===== config.mk =====
export PLATFORM = ihp-sg13g2
export DESIGN_NAME = bmf_stream_decoder
export DESIGN_NICKNAME = d
export VERILOG_FILES = /design/src/rtl/bmf_pkg.sv /design/src/rtl/bmf_row_combine.sv /design/src/rtl/bmf_stream_decoder.sv
export SDC_FILE = /design/constraint.sdc
export NUM_CORES = 1
export LEC_CHECK = 0
export BUFFER_PORTS_ARGS = -buffer_cell sg13g2_buf_2
export CAP_MARGIN = 30
export CORE_UTILIZATION = 30
export CTS_BUF_LIST = sg13g2_buf_4 sg13g2_buf_8
export CTS_CLUSTER_DIAMETER = 150
export DETAILED_ROUTE_END_ITERATION = 8
export GPL_TIMING_DRIVEN = 0
export SLEW_MARGIN = 30
export SYNTH_ARGS = -nofsm -noshare
export SYNTH_HDL_FRONTEND = slang
export SYNTH_SLANG_ARGS = --single-unit

===== constraint.sdc =====
create_clock -name clk -period 1.5 [get_ports clk]
set_input_delay 0.225 -clock clk [delete_from_list [all_inputs] [get_ports clk]]
set_output_delay 0.225 -clock clk [all_outputs]
set_load 0.1 [all_outputs]

===== src/rtl/bmf_pkg.sv =====
// Shared types and defaults for the Boolean-matrix-factorisation stream decoder.
package bmf_pkg;

  typedef enum logic [1:0] {
    UNCFG = 2'd0,
    LOAD  = 2'd1,
    RUN   = 2'd2,
    DRAIN = 2'd3
  } state_e;

  localparam logic MODE_OR  = 1'b0;
  localparam logic MODE_XOR = 1'b1;

  localparam int DEF_K = 7;
  localparam int DEF_M = 8;

endpackage


===== src/rtl/bmf_row_combine.sv =====
// Combinational expansion of a latent vector through a flattened K x M basis,
// OR-ing or XOR-ing together the rows selected by set bits of k.
module bmf_row_combine
  import bmf_pkg::*;
#(
  parameter int K = DEF_K,
  parameter int M = DEF_M
) (
  input  logic [K*M-1:0] h_i,
  input  logic [K-1:0]   k_i,
  input  logic           mode_i,
  output logic [M-1:0]   po_o
);

  always_comb begin
    po_o = '0;
    for (int i = 0; i < K; i++) begin
      if (k_i[i]) begin
        if (mode_i == MODE_XOR) begin
          po_o = po_o ^ h_i[i*M +: M];
        end else begin
          po_o = po_o | h_i[i*M +: M];
        end
      end
    end
  end

endmodule


===== src/rtl/bmf_stream_decoder.sv =====
// Run-time programmable BMF decompressor: holds the basis matrix H and mode,
// decodes each accepted latent vector into one registered partition word.
module bmf_stream_decoder
  import bmf_pkg::*;
#(
  parameter int K  = DEF_K,
  parameter int M  = DEF_M,
  parameter int RW = (K > 1) ? $clog2(K) : 1
) (
  input  logic          clk,
  input  logic          rst_n,
  input  logic          cfg_valid,
  output logic          cfg_ready,
  input  logic [RW-1:0] cfg_row,
  input  logic [M-1:0]  cfg_data,
  input  logic          cfg_last,
  input  logic          cfg_mode,
  input  logic          in_valid,
  output logic          in_ready,
  input  logic [K-1:0]  in_k,
  output logic          out_valid,
  input  logic          out_ready,
  output logic [M-1:0]  out_po,
  output logic          loaded,
  output logic          cfg_err
);

  state_e         state_q;
  logic [K*M-1:0] h_q;
  logic           mode_q;
  logic           out_valid_q;
  logic [M-1:0]   out_po_q;
  logic           cfg_err_q;
  logic           loaded_q;

  logic           cfg_fire;
  logic           in_fire;
  logic           row_ok;
  logic [M-1:0]   po_d;

  // A pending cfg_valid in RUN blocks new input so H never changes under a live word.
  assign cfg_ready = (state_q == UNCFG) || (state_q == LOAD);
  assign in_ready  = (state_q == RUN) && !cfg_valid && (!out_valid_q || out_ready);
  assign cfg_fire  = cfg_valid && cfg_ready;
  assign in_fire   = in_valid && in_ready;
  assign row_ok    = (32'(cfg_row) < 32'(K));

  bmf_row_combine #(
    .K(K),
    .M(M)
  ) u_row_combine (
    .h_i   (h_q),
    .k_i   (in_k),
    .mode_i(mode_q),
    .po_o  (po_d)
  );

  always_ff @(posedge clk or negedge rst_n) begin
    if (!rst_n) begin
      state_q     <= UNCFG;
      h_q         <= '0;
      mode_q      <= MODE_OR;
      out_valid_q <= 1'b0;
      out_po_q    <= '0;
      cfg_err_q   <= 1'b0;
      loaded_q    <= 1'b0;
    end else begin
      if (cfg_fire) begin
        for (int i = 0; i < K; i++) begin
          if (row_ok && (cfg_row == RW'(i))) begin
            h_q[i*M +: M] <= cfg_data;
          end
        end
        if (!row_ok) begin
          cfg_err_q <= 1'b1;
        end
      end

      if (in_fire) begin
        out_po_q    <= po_d;
        out_valid_q <= 1'b1;
      end else if (out_ready) begin
        out_valid_q <= 1'b0;
      end

      case (state_q)
        UNCFG, LOAD: begin
          if (cfg_fire) begin
            if (cfg_last) begin
              mode_q   <= cfg_mode;
              state_q  <= RUN;
              loaded_q <= 1'b1;
            end else begin
              state_q <= LOAD;
            end
          end
        end
        RUN: begin
          if (cfg_valid) begin
            state_q  <= DRAIN;
            loaded_q <= 1'b0;
          end
        end
        DRAIN: begin
          if (!out_valid_q) begin
            state_q <= LOAD;
          end
        end
        default: begin
          state_q  <= UNCFG;
          loaded_q <= 1'b0;
        end
      endcase
    end
  end

  assign out_valid = out_valid_q;
  assign out_po    = out_po_q;
  assign loaded    = loaded_q;
  assign cfg_err   = cfg_err_q;

endmodule


# After elaboration in Yosys (flattened, before gate mapping)
# Index checks and enable logic that the tools add are counted.
# totals
register_bits	70
input_bits	25
output_inout_bits	13
# classes
n_reduce_logical	31
n_mux	24
n_bitwise	13
n_eq_ne	13
n_lt_le_gt_ge	1
# op_table
op	count
$mux W8	13
$or A8 B8 Y8	6
$xor A8 B8 Y8	6
$reduce_and A2 Y1	8
$logic_and A1 B1 Y1	11
$eq A3 B3 Y1 const B	3
$mux W2	4
$ne A2 B2 Y1 const B	4
$eq A3 B2 Y1 const B	2
$pmux W2 S3	1
$reduce_and A3 Y1	2
$mux W1	5
$eq A2 B2 Y1 const B	2
$reduce_and A4 Y1	1
$reduce_bool A2 Y1	2
$eq A3 B1 Y1 const B	1
$logic_not A3 Y1	1
$lt A3 B3 Y1 const B	1
$eq A2 B1 Y1 const B	1
$logic_not A1 Y1	2
$logic_not A2 Y1	1
$logic_or A1 B1 Y1	2
$pmux W1 S2	1
$reduce_or A2 Y1	1
$not A1 Y1	1

# Depth between registers and ports, before layout
# Gate-level depths: netlist of run 1.
# logic_depth
depth_word	19
ltp_mapped	8

# Hierarchy
# Synthesis of run 1 repeated with hierarchy kept, for this count alone.
# unflattened
cells_unflattened	382
area_unflattened_um2	7284.5
# modules_own_cells
module	area_each_um2	cells_per_inst	instances
bmf_stream_decoder	4931.5	166	1
bmf_row_combine	2353.0	216	1

# Worst setup path before layout of run 1
# No wires, ideal clock.
# synth_path
path_kind	register to register
from	reg out_valid_q, in the netlist out_valid
to	reg out_po_q[0], in the netlist out_po[0]
path_buffers	0
t_required_ps	1377
setup_slack_ps	37
synth_period_minus_slack_ps	1463
path_stages_with_launch	6
arrival_time_ps	1340
path_cell_list	dfrbpq_1 > nand2b_1 > and3_1 > nand2_1 > nand2_1 > o21ai_1
# synth_via
elab_chain_cells	4
# synth_rtl
item	line_no	text
start, declared	bmf_stream_decoder.sv:31	logic out_valid_q;
start signal, assigned	bmf_stream_decoder.sv:63	out_valid_q <= 1'b0;
start signal, assigned	bmf_stream_decoder.sv:81	out_valid_q <= 1'b1;
start signal, assigned	bmf_stream_decoder.sv:83	out_valid_q <= 1'b0;
$logic_not A1 Y1	--	
$logic_or A1 B1 Y1	bmf_stream_decoder.sv:43	assign in_ready = (state_q == RUN) && !cfg_valid && (!out_valid_q || out_ready);
$logic_and A1 B1 Y1	bmf_stream_decoder.sv:43	
via in_ready	bmf_stream_decoder.sv:19	output logic in_ready,
$logic_and A1 B1 Y1	bmf_stream_decoder.sv:45	assign in_fire = in_valid && in_ready;
end signal, assigned	bmf_stream_decoder.sv:80	out_po_q <= po_d;
end, declared	bmf_stream_decoder.sv:32	logic [M-1:0] out_po_q;
# The timed path passes the listed nets, and every way through them passes these cells.
# A chain may end at the register's enable or synchronous reset.

# Final worst setup path of run 1
# layout_path
from	reg mode_q
to	reg out_po_q[7], in the netlist out_po[7]
# layout_via
elab_chain_cells	17
# layout_rtl
item	line_no	text
start, declared	bmf_stream_decoder.sv:30	logic mode_q;
start signal, assigned	bmf_stream_decoder.sv:90	mode_q <= cfg_mode;
$mux W8	bmf_row_combine.sv:19	if (mode_i == MODE_XOR) begin
$mux W8	bmf_row_combine.sv:18	if (k_i[i]) begin
$or A8 B8 Y8 / $xor A8 B8 Y8 (equally long branches)	bmf_row_combine.sv:22, bmf_row_combine.sv:20	
$mux W8	bmf_row_combine.sv:19	
$mux W8	bmf_row_combine.sv:18	
$or A8 B8 Y8 / $xor A8 B8 Y8 (equally long branches)	bmf_row_combine.sv:22, bmf_row_combine.sv:20	
$mux W8	bmf_row_combine.sv:19	
$mux W8	bmf_row_combine.sv:18	
$or A8 B8 Y8 / $xor A8 B8 Y8 (equally long branches)	bmf_row_combine.sv:22, bmf_row_combine.sv:20	
$mux W8	bmf_row_combine.sv:19	
$mux W8	bmf_row_combine.sv:18	
$or A8 B8 Y8 / $xor A8 B8 Y8 (equally long branches)	bmf_row_combine.sv:22, bmf_row_combine.sv:20	
$mux W8	bmf_row_combine.sv:19	
$mux W8	bmf_row_combine.sv:18	
$or A8 B8 Y8 / $xor A8 B8 Y8 (equally long branches)	bmf_row_combine.sv:22, bmf_row_combine.sv:20	
$mux W8	bmf_row_combine.sv:19	
$mux W8 *	bmf_row_combine.sv:18	
# Mark *: on every way between the ends. The rest lies on a longest branch, timed or not.

==> results of run 1 <==
synthesized netlist by cell type, drive strengths merged (7+ instances only):
cell type / number
o21ai: 19
a22oi: 17
nand4: 8
nor3: 13
inv: 7
buf: 14
a21oi: 42
nor2: 10
and2: 7
mux2: 57
nand2: 47
and4: 18
dfrbpq: 70
xor2: 24
sequential cells by signal (all words and copies together) (netlist names):
name,count
cfg_err,1
out_valid,1
out_po,8
state_q,2
loaded,1
mode_q,1
h_q,56
cell type report:
| type | count | area (um^2) |
|---|---|---|
| buffer | 14 | 234 |
| clock buffer | 17 | 401 |
| clock inverter | 10 | 54.4 |
| fill | 1380 | 14400 |
| inverter | 7 | 38.1 |
| multi-input combinational | 268 | 3230 |
| sequential | 70 | 3430 |
| timing repair buffer | 55 | 499 |
logic make-up (layout without fill, tap and decap cells):
logic type / after synthesis / after routing
simple gates: 109 / 109
compound gates: 78 / 78
flops: 70 / 70
mux: 57 / 57
xor+xnor: 24 / 24
buf+inv: 21 / 103
power groups by stage:
stage	Sequential [mW]	Clock (mW)	Combinational, mW
CTS	3.42	1.42	1.54
floorplan	3.70	0	0.847
finish	3.42	1.40	1.55
global route	3.46	1.50	1.67
global placement	3.42	0	1.45
detailed placement	3.43	0	1.52
metal layers:
| metal | vias up | global-route usage |
|---|---|---|
| Metal5 | - | 0 |
| Metal4 | 0 | 0 |
| Metal3 | 49 | 0.103 |
| Metal2 | 1334 | 0.122 |
| Metal1 | 1522 | - |
worst paths after layout:
check                             end  slack (ps)  cells past startpoint
min                        state_q[0]         150                      2
max in group asynchronous     h_q[10]         290                      5
max reg2reg                 out_po[7]         130                     11
max                         out_po[7]         130                     11
min in group asynchronous   out_po[7]         350                      2
min reg2reg                   cfg_err         280                      2
stage by stage:
step	instance area (um^2)	worst slack [ps]	std cells
after global placement	7230	156	393
after floorplan	6920	37.1	359
after global routing	7880	-0.112	441
after detailed placement	7380	-452	414
final	7880	127	441
after CTS	7860	41.4	441
timing repair:
item	CTS	global route
pin swaps	0	1
resized for setup	8	3
setup endpoints to repair	9	4
setup buffers	0	0
worst max-delay path: stages (launching register included):
cell,delay [ps]
dfrbpq_1,190
buf_8,80
buf_4,120
buf_8,90
buf_4,120
buf_8,90
buf_4,110
buf_4,120
buf_8,90
nand4_1,90
a21oi_1,110
o21ai_1,70
==> results.yml, run 1 <==
floorplanning:
  rows: 39
  n_tap_cell: 0
  start_util: 0.311
  pin_count: 38
  die_w_um: 187
  die-area_um2: 34900
  die_y_um: 187
  core_um2: 22300
critical_path:
  startpoint: "mode_q"
  crit_path_start_kind: "register"
  arrival_ps: 1480
  r2r_start: "mode_q"
  critPathMaxFanout: 8
  required_ps: 1610
  criticalPathCategory: "reg2reg"
  worstSetupEndpointType: "register"
finish:
  syn2layout_area_growth_pct: 13.9
  n_antenna_cell: 0
  fin_util: 0.354
  layout_common_cells: "dfrbpq_1, mux2_1, nand2_1"
  drive_above_1_share: 0.190
  layout_commonest_cell: "dfrbpq_1"
  layout.nets: 458
sta:
  slew_violations: 0
  max_freq_mhz: 729
  drv_fanout: 1
  timing.final.crit_share: 0.915
  skew_ps: 6.82
  worstMarginPinSlew_ps: 567
  finalHoldViolations: 0
  setup-tns-final_ps: 0
  relSlewSlack: 0.774
  final.min_clock_period_ps: 1370
  fin_hold_ws_ps: 154
  finalSetupViolations: 0
synth:
  ys_top_cells_by_area: "dfrbpq_1, mux2_1, xor2_1"
  synthFlopType: "dfrbpq_1"
  syn_nets: 384
  synth_cell_types: 24
  ys_seq_area_frac: 0.495
  synth_top_cell_by_area: "dfrbpq_1"
  synthXorXnorAreaFrac: 0.0503
  synth_comb_area_leader: "simple AND/OR/NAND/NOR gates"
  syn_area_um2: 6920
  synth_compound_gate_area_share: 0.111
  yosys_warnings: 1
  synth.area.mux_share: 0.149
  ys_ff_latch: 70
  syn-instance-count: 359
  synth_top_area_share: 0.495
  synth.avg_cell_area_um2: 19.3
  synthSimpleGateAreaFrac: 0.155
pwr:
  p_sw_mw: 1.70
  p_leak_nw: 951
  peakVddDrop_v: 0.0106
  seq_power_share: 0.537
  finalPower_mw: 6.36
  p_int_mw: 4.66
  combPwrFrac: 0.243
  clkPwrFrac: 0.220
  swShare: 0.267
  p_per_area_nw_per_um2: 807
clock_tree:
  hold_buffers: 0
  cts_buffers: 17
  clock-sinks: 70
  cts_tree: "done"
  clk_latency_ps: 230
  htreeDepth: 4
  cts_root_buf: "buf_8"
  clk_pin_slew_ps: 30
  cts_buffer_depth: 2
detailed_routing:
  wire_per_inst_um: 31.6
  drt-initial-drc-count: 141
  wl_um: 13900
  drc: 0
  viasPerCell: 6.59
  wl_metal3_um: 6900
  metal2Wirelength_um: 6870
  route.metal4.wl_um: 167
  dr_total_vias: 2905
  routed.top_layer: "Metal4"
  drtAntennaViolNets: 0
  dr.pass1.iters: 4
global_routing:
  grt_max_degree: 17
  antenna_found_initial: 0
  track_usage: 0.0560
  grt-ovfl-total: 0
  grt_pass1_vias: 3082
  grt_pass1_wl_um: 21300
run_status:
  violations: "fanout limit"
  status: "complete, but fails checks"
hold_path:
  hp-start: "cfg_last"
  hp-class: "in2reg"
place:
  port-buffer-count: 34
  gp_congestion: 0.504
  hpwlAfterDp_um: 10800
job:
  max-cap-violations: 0
(Power assumes the default switching activity.)
==> run 2, diff against run 1 <==
--- a/config.mk
+++ b/config.mk
@@ -7,6 +7,7 @@
 export LEC_CHECK = 0
 export BUFFER_PORTS_ARGS = -buffer_cell sg13g2_buf_2
 export CAP_MARGIN = 30
+export CORE_MARGIN = 20
 export CORE_UTILIZATION = 30
 export CTS_BUF_LIST = sg13g2_buf_4 sg13g2_buf_8
 export CTS_CLUSTER_DIAMETER = 150
==> results.yml, run 2 (synthesized netlist as in run 1, its figures left out) <==
finish:
  layout.nets: 459
  largest_reg_flops: 56
  drive_above_1_share: 0.190
  fin_util: 0.353
  top_register: "h_q"
  n_antenna_cell: 0
  syn2layout_area_growth_pct: 14.0
  layout_common_cells: "dfrbpq_1, mux2_1, nand2_1"
  layout_commonest_cell: "dfrbpq_1"
sta:
  timing.final.crit_share: 0.925
  finalSetupViolations: 0
  drv_fanout: 1
  worstMarginPinSlew_ps: 576
  worst_slack_ps: 112
  max_freq_mhz: 721
  fin_hold_ws_ps: 171
  final.min_clock_period_ps: 1390
  relSlewSlack: 0.770
  setup-tns-final_ps: 0
  skew_ps: 4.39
  slew_violations: 0
  rsz0062_at_grt: "false"
  finalHoldViolations: 0
detailed_routing:
  drtAntennaViolNets: 0
  wl_um: 13900
  wire_per_inst_um: 31.4
  drt-initial-drc-count: 98
  drc: 0
  viasPerCell: 6.52
  dr.pass1.iters: 4
  dr_total_vias: 2881
clock_tree:
  htreeDepth: 4
  clk_latency_ps: 230
  cts_buffer_depth: 2
  cts_tree: "done"
  cts_setup_buffers: 0
  clock-sinks: 70
  cts_buffers: 17
  hold_buffers: 0
  cts_root_buf: "buf_8"
  clk_pin_slew_ps: 30
floorplanning:
  die_y_um: 192
  n_tap_cell: 0
  rows: 39
  die-area_um2: 36800
  pin_count: 38
  core_um2: 22400
  start_util: 0.310
  die_w_um: 192
global_routing:
  antenna_found_initial: 0
  grt_max_degree: 17
  grt_pass1_wl_um: 21600
  grt_pass1_vias: 3074
  grt-ovfl-total: 0
  track_usage: 0.0527
hold_path:
  hp-class: "in2reg"
  hp-start: "cfg_last"
critical_path:
  arrival_ps: 1490
  r2r_start: "mode_q"
  critPathMaxFanout: 8
  crit_path_start_kind: "register"
  required_ps: 1610
  worstSetupEndpointType: "register"
  criticalPathCategory: "reg2reg"
  startpoint: "mode_q"
run_status:
  violations: "fanout limit"
  status: "complete, but fails checks"
place:
  gp_congestion: 0.495
  port-buffer-count: 34
  hpwlAfterDp_um: 10900
  place_ws_ps: -441
job:
  max-cap-violations: 0
pwr:
  peakVddDrop_v: 0.0176
  p_leak_nw: 949
  finalPower_mw: 6.35
  p_per_area_nw_per_um2: 804
-- run 2: worst paths after layout --
path                              end  slack (ps)  depth (start not counted)
hold reg to reg             out_po[7]         280                          2
max in group asynchronous      h_q[3]         540                          4
setup reg to reg            out_po[7]         110                         11
min in group asynchronous      h_q[5]         370                          2
setup / recovery            out_po[7]         110                         11
hold / removal             state_q[0]         170                          2
-- run 2: area by class of cell --
type	instances	area, um^2
sequential	70	3430
clock inverter	10	54.4
inverter	7	38.1
buffer	14	243
clock buffer	17	401
timing repair buffer	56	497
multi-input combinational	268	3230
fill	1433	14500
-- run 2: through the flow --
stage	area, um^2	std cells
floorplan	6920	359
global placement	7230	393
detailed placement	7390	415
CTS	7870	442
global route	7890	442
finish	7890	442
-- run 2: layer usage --
metal	part of all wire	vias up	track usage	wire, um
Metal1	-	1517	-	-
Metal2	0.52	1320	0.126	7260
Metal3	0.46	44	0.0885	6420
Metal4	0.015	0	0.000367	202
Metal5	0	-	0	0
-- run 2: worst max-delay path, cell delays in order (launching register included) --
cell and delay (ps):
dfrbpq_1 190, buf_8 80, buf_4 120, buf_8 90, buf_4 110, buf_8 80
buf_4 110, buf_8 80, buf_4 120, nand4_1 100, a21oi_1 110, o21ai_1 80
-- run 2: where the power goes --
part           internal (mW)  switching [mW]
combinational          0.620           0.922
sequential              3.20           0.218
clock                  0.844           0.545
total                   4.66            1.68
-- run 2: timing repair --
action / CTS / global route
endpoints found under the setup margin: 9 / 6
pin swaps: 0 / 0
resized for setup: 7 / 3
==> run 3, diff against run 2 <==
--- a/config.mk
+++ b/config.mk
@@ -8,11 +8,12 @@
 export BUFFER_PORTS_ARGS = -buffer_cell sg13g2_buf_2
 export CAP_MARGIN = 30
 export CORE_MARGIN = 20
-export CORE_UTILIZATION = 30
+export CORE_UTILIZATION = 50
 export CTS_BUF_LIST = sg13g2_buf_4 sg13g2_buf_8
 export CTS_CLUSTER_DIAMETER = 150
 export DETAILED_ROUTE_END_ITERATION = 8
 export GPL_TIMING_DRIVEN = 0
+export PLACE_DENSITY = 0.71
 export SLEW_MARGIN = 30
 export SYNTH_ARGS = -nofsm -noshare
 export SYNTH_HDL_FRONTEND = slang
==> results.yml, run 3 (synthesized netlist as in run 1, its figures left out) <==
run_status:
  status: "complete, but fails checks"
  violations: "fanout limit"
pwr:
  combPwrFrac: 0.243
  p_sw_mw: 1.67
  p_leak_nw: 391
  seq_power_share: 0.541
  peakVddDrop_v: 0.00928
  swShare: 0.265
  p_int_mw: 4.63
  clkPwrFrac: 0.215
  finalPower_mw: 6.30
  p_per_area_nw_per_um2: 801
clock_tree:
  cts_root_buf: "buf_4"
  cts_buffers: 17
  cts_setup_buffers: 0
  clk_pin_slew_ps: 30
  cts_buffer_depth: 2
  htreeDepth: 4
  clock-sinks: 70
  cts_tree: "done"
  clk_latency_ps: 340
  hold_buffers: 0
critical_path:
  criticalPathCategory: "reg2reg"
  r2r_start: "mode_q"
  slowest_stage: "dfrbpq_1"
  required_ps: 1720
  worstPathCellList: "buf_8 > buf_4 > buf_8 > buf_4 > buf_8 > buf_4 > buf_2 > buf_4 > nand2_1 > o21ai_1 > o21ai_1"
  cp.buffers_inverters: 8
  reg2reg_depth: 11
  cpLargestDelayFamily: "buffers and inverters"
  crit_path_start_kind: "register"
  rr_endpoint: "out_po[3]"
  critPathMaxFanout: 8
  slowest_delay_ps: 210
  crit_top_cell: "buf_4"
  rrSetupSlack_ps: 90
  worstSetupEndpointType: "register"
  arrival_ps: 1620
detailed_routing:
  wire_per_inst_um: 30.0
  wl_um: 13300
  dr_total_vias: 2914
  dr.pass1.iters: 4
  viasPerCell: 6.59
  drtAntennaViolNets: 0
  drc: 0
  drt-initial-drc-count: 182
floorplanning:
  die-area_um2: 24900
  rows: 30
  n_tap_cell: 0
  start_util: 0.521
  die_y_um: 158
  core_um2: 13300
  pin_count: 38
  die_w_um: 158
global_routing:
  grt-ovfl-total: 0
  grt_pass1_vias: 3037
  track_usage: 0.0766
  antenna_found_initial: 0
  grt_max_degree: 17
  grt_pass1_wl_um: 20800
hold_path:
  whs_endpoint: "state_q[0]"
  hp-start: "cfg_last"
  hp-class: "in2reg"
  hold_path_depth: 2
job:
  max-cap-violations: 0
sta:
  timing.final.crit_share: 0.937
  final.min_clock_period_ps: 1410
  finalSetupViolations: 0
  skew_ps: 3.89
  relSlewSlack: 0.761
  finalHoldViolations: 0
  drv_fanout: 1
  rsz0062_at_grt: "false"
  max_freq_mhz: 712
  fin_hold_ws_ps: 52.0
  slew_violations: 0
  worstMarginPinSlew_ps: 599
finish:
  layout_commonest_cell: "dfrbpq_1"
  top_register: "h_q"
  n_antenna_cell: 0
  drive_above_1_share: 0.190
  layout.nets: 459
  largest_reg_flops: 56
  layout_common_cells: "dfrbpq_1, mux2_1, nand2_1"
  syn2layout_area_growth_pct: 13.7
  fin_util: 0.592
place:
  gp_congestion: 0.498
  port-buffer-count: 34
  hpwlAfterDp_um: 10300
## run 3: stage by stage
stage	instances	setup TNS (ps)	instance area [um^2]	worst slack, ps
2_1_floorplan	359	0	6920	37.1
3_3_place_gp	393	0	7230	135
3_5_place_dp	415	-2750	7390	-400
4_1_cts	442	0	7860	6.72
5_1_grt	442	0	7870	9.34
6_report	442	0	7870	94.9
## run 3: cell type report
type / instances / area, um^2
clock inverters: 10 / 54.4
flip-flops and latches: 70 / 3430
fillers: 675 / 5410
plain buffers: 14 / 229
multi-input cells: 268 / 3230
repair buffers: 56 / 497
clock buffers: 17 / 392
inverters: 7 / 38.1
## run 3: worst reg2reg max path, stage delays in order, from the launching register on
cell and delay (ps):
dfrbpq_1 210, buf_8 90, buf_4 110, buf_8 90, buf_4 120, buf_8 90, buf_4 110, buf_2 100
buf_4 120, nand2_1 60, o21ai_1 130, o21ai_1 70
## run 3: layer usage
layer	global-route usage	vias to the layer above	routed length [um]
Metal1	-	1515	-
Metal2	0.192	1335	7050
Metal3	0.122	64	5890
Metal4	0.000560	0	320
Metal5	0	-	0
## run 3: repair_timing
| item | in CTS | in global routing |
|---|---|---|
| pin swaps | 0 | 1 |
| resized for setup | 7 | 2 |
| setup endpoints to repair | 9 | 6 |
## run 3: how the worst max path moves through the flow
stage,slack [ps],from,end,cells past startpoint
2_1_floorplan,40,out_valid,out_po[0],5
3_3_place_gp,140,rst_n,h_q[6],1
3_5_place_dp,-400,mode_q,out_po[3],11
4_1_cts,7,mode_q,out_po[3],11
5_1_grt,9,mode_q,out_po[3],11
6_report,90,mode_q,out_po[3],11
## run 3: power by group through the flow
stage / registers [mW] / clock network (mW) / logic [mW]
2_1_floorplan: 3.70 / 0 / 0.847
3_3_place_gp: 3.42 / 0 / 1.45
3_5_place_dp: 3.43 / 0 / 1.51
6_report: 3.41 / 1.36 / 1.53
4_1_cts: 3.41 / 1.38 / 1.53
5_1_grt: 3.45 / 1.47 / 1.64
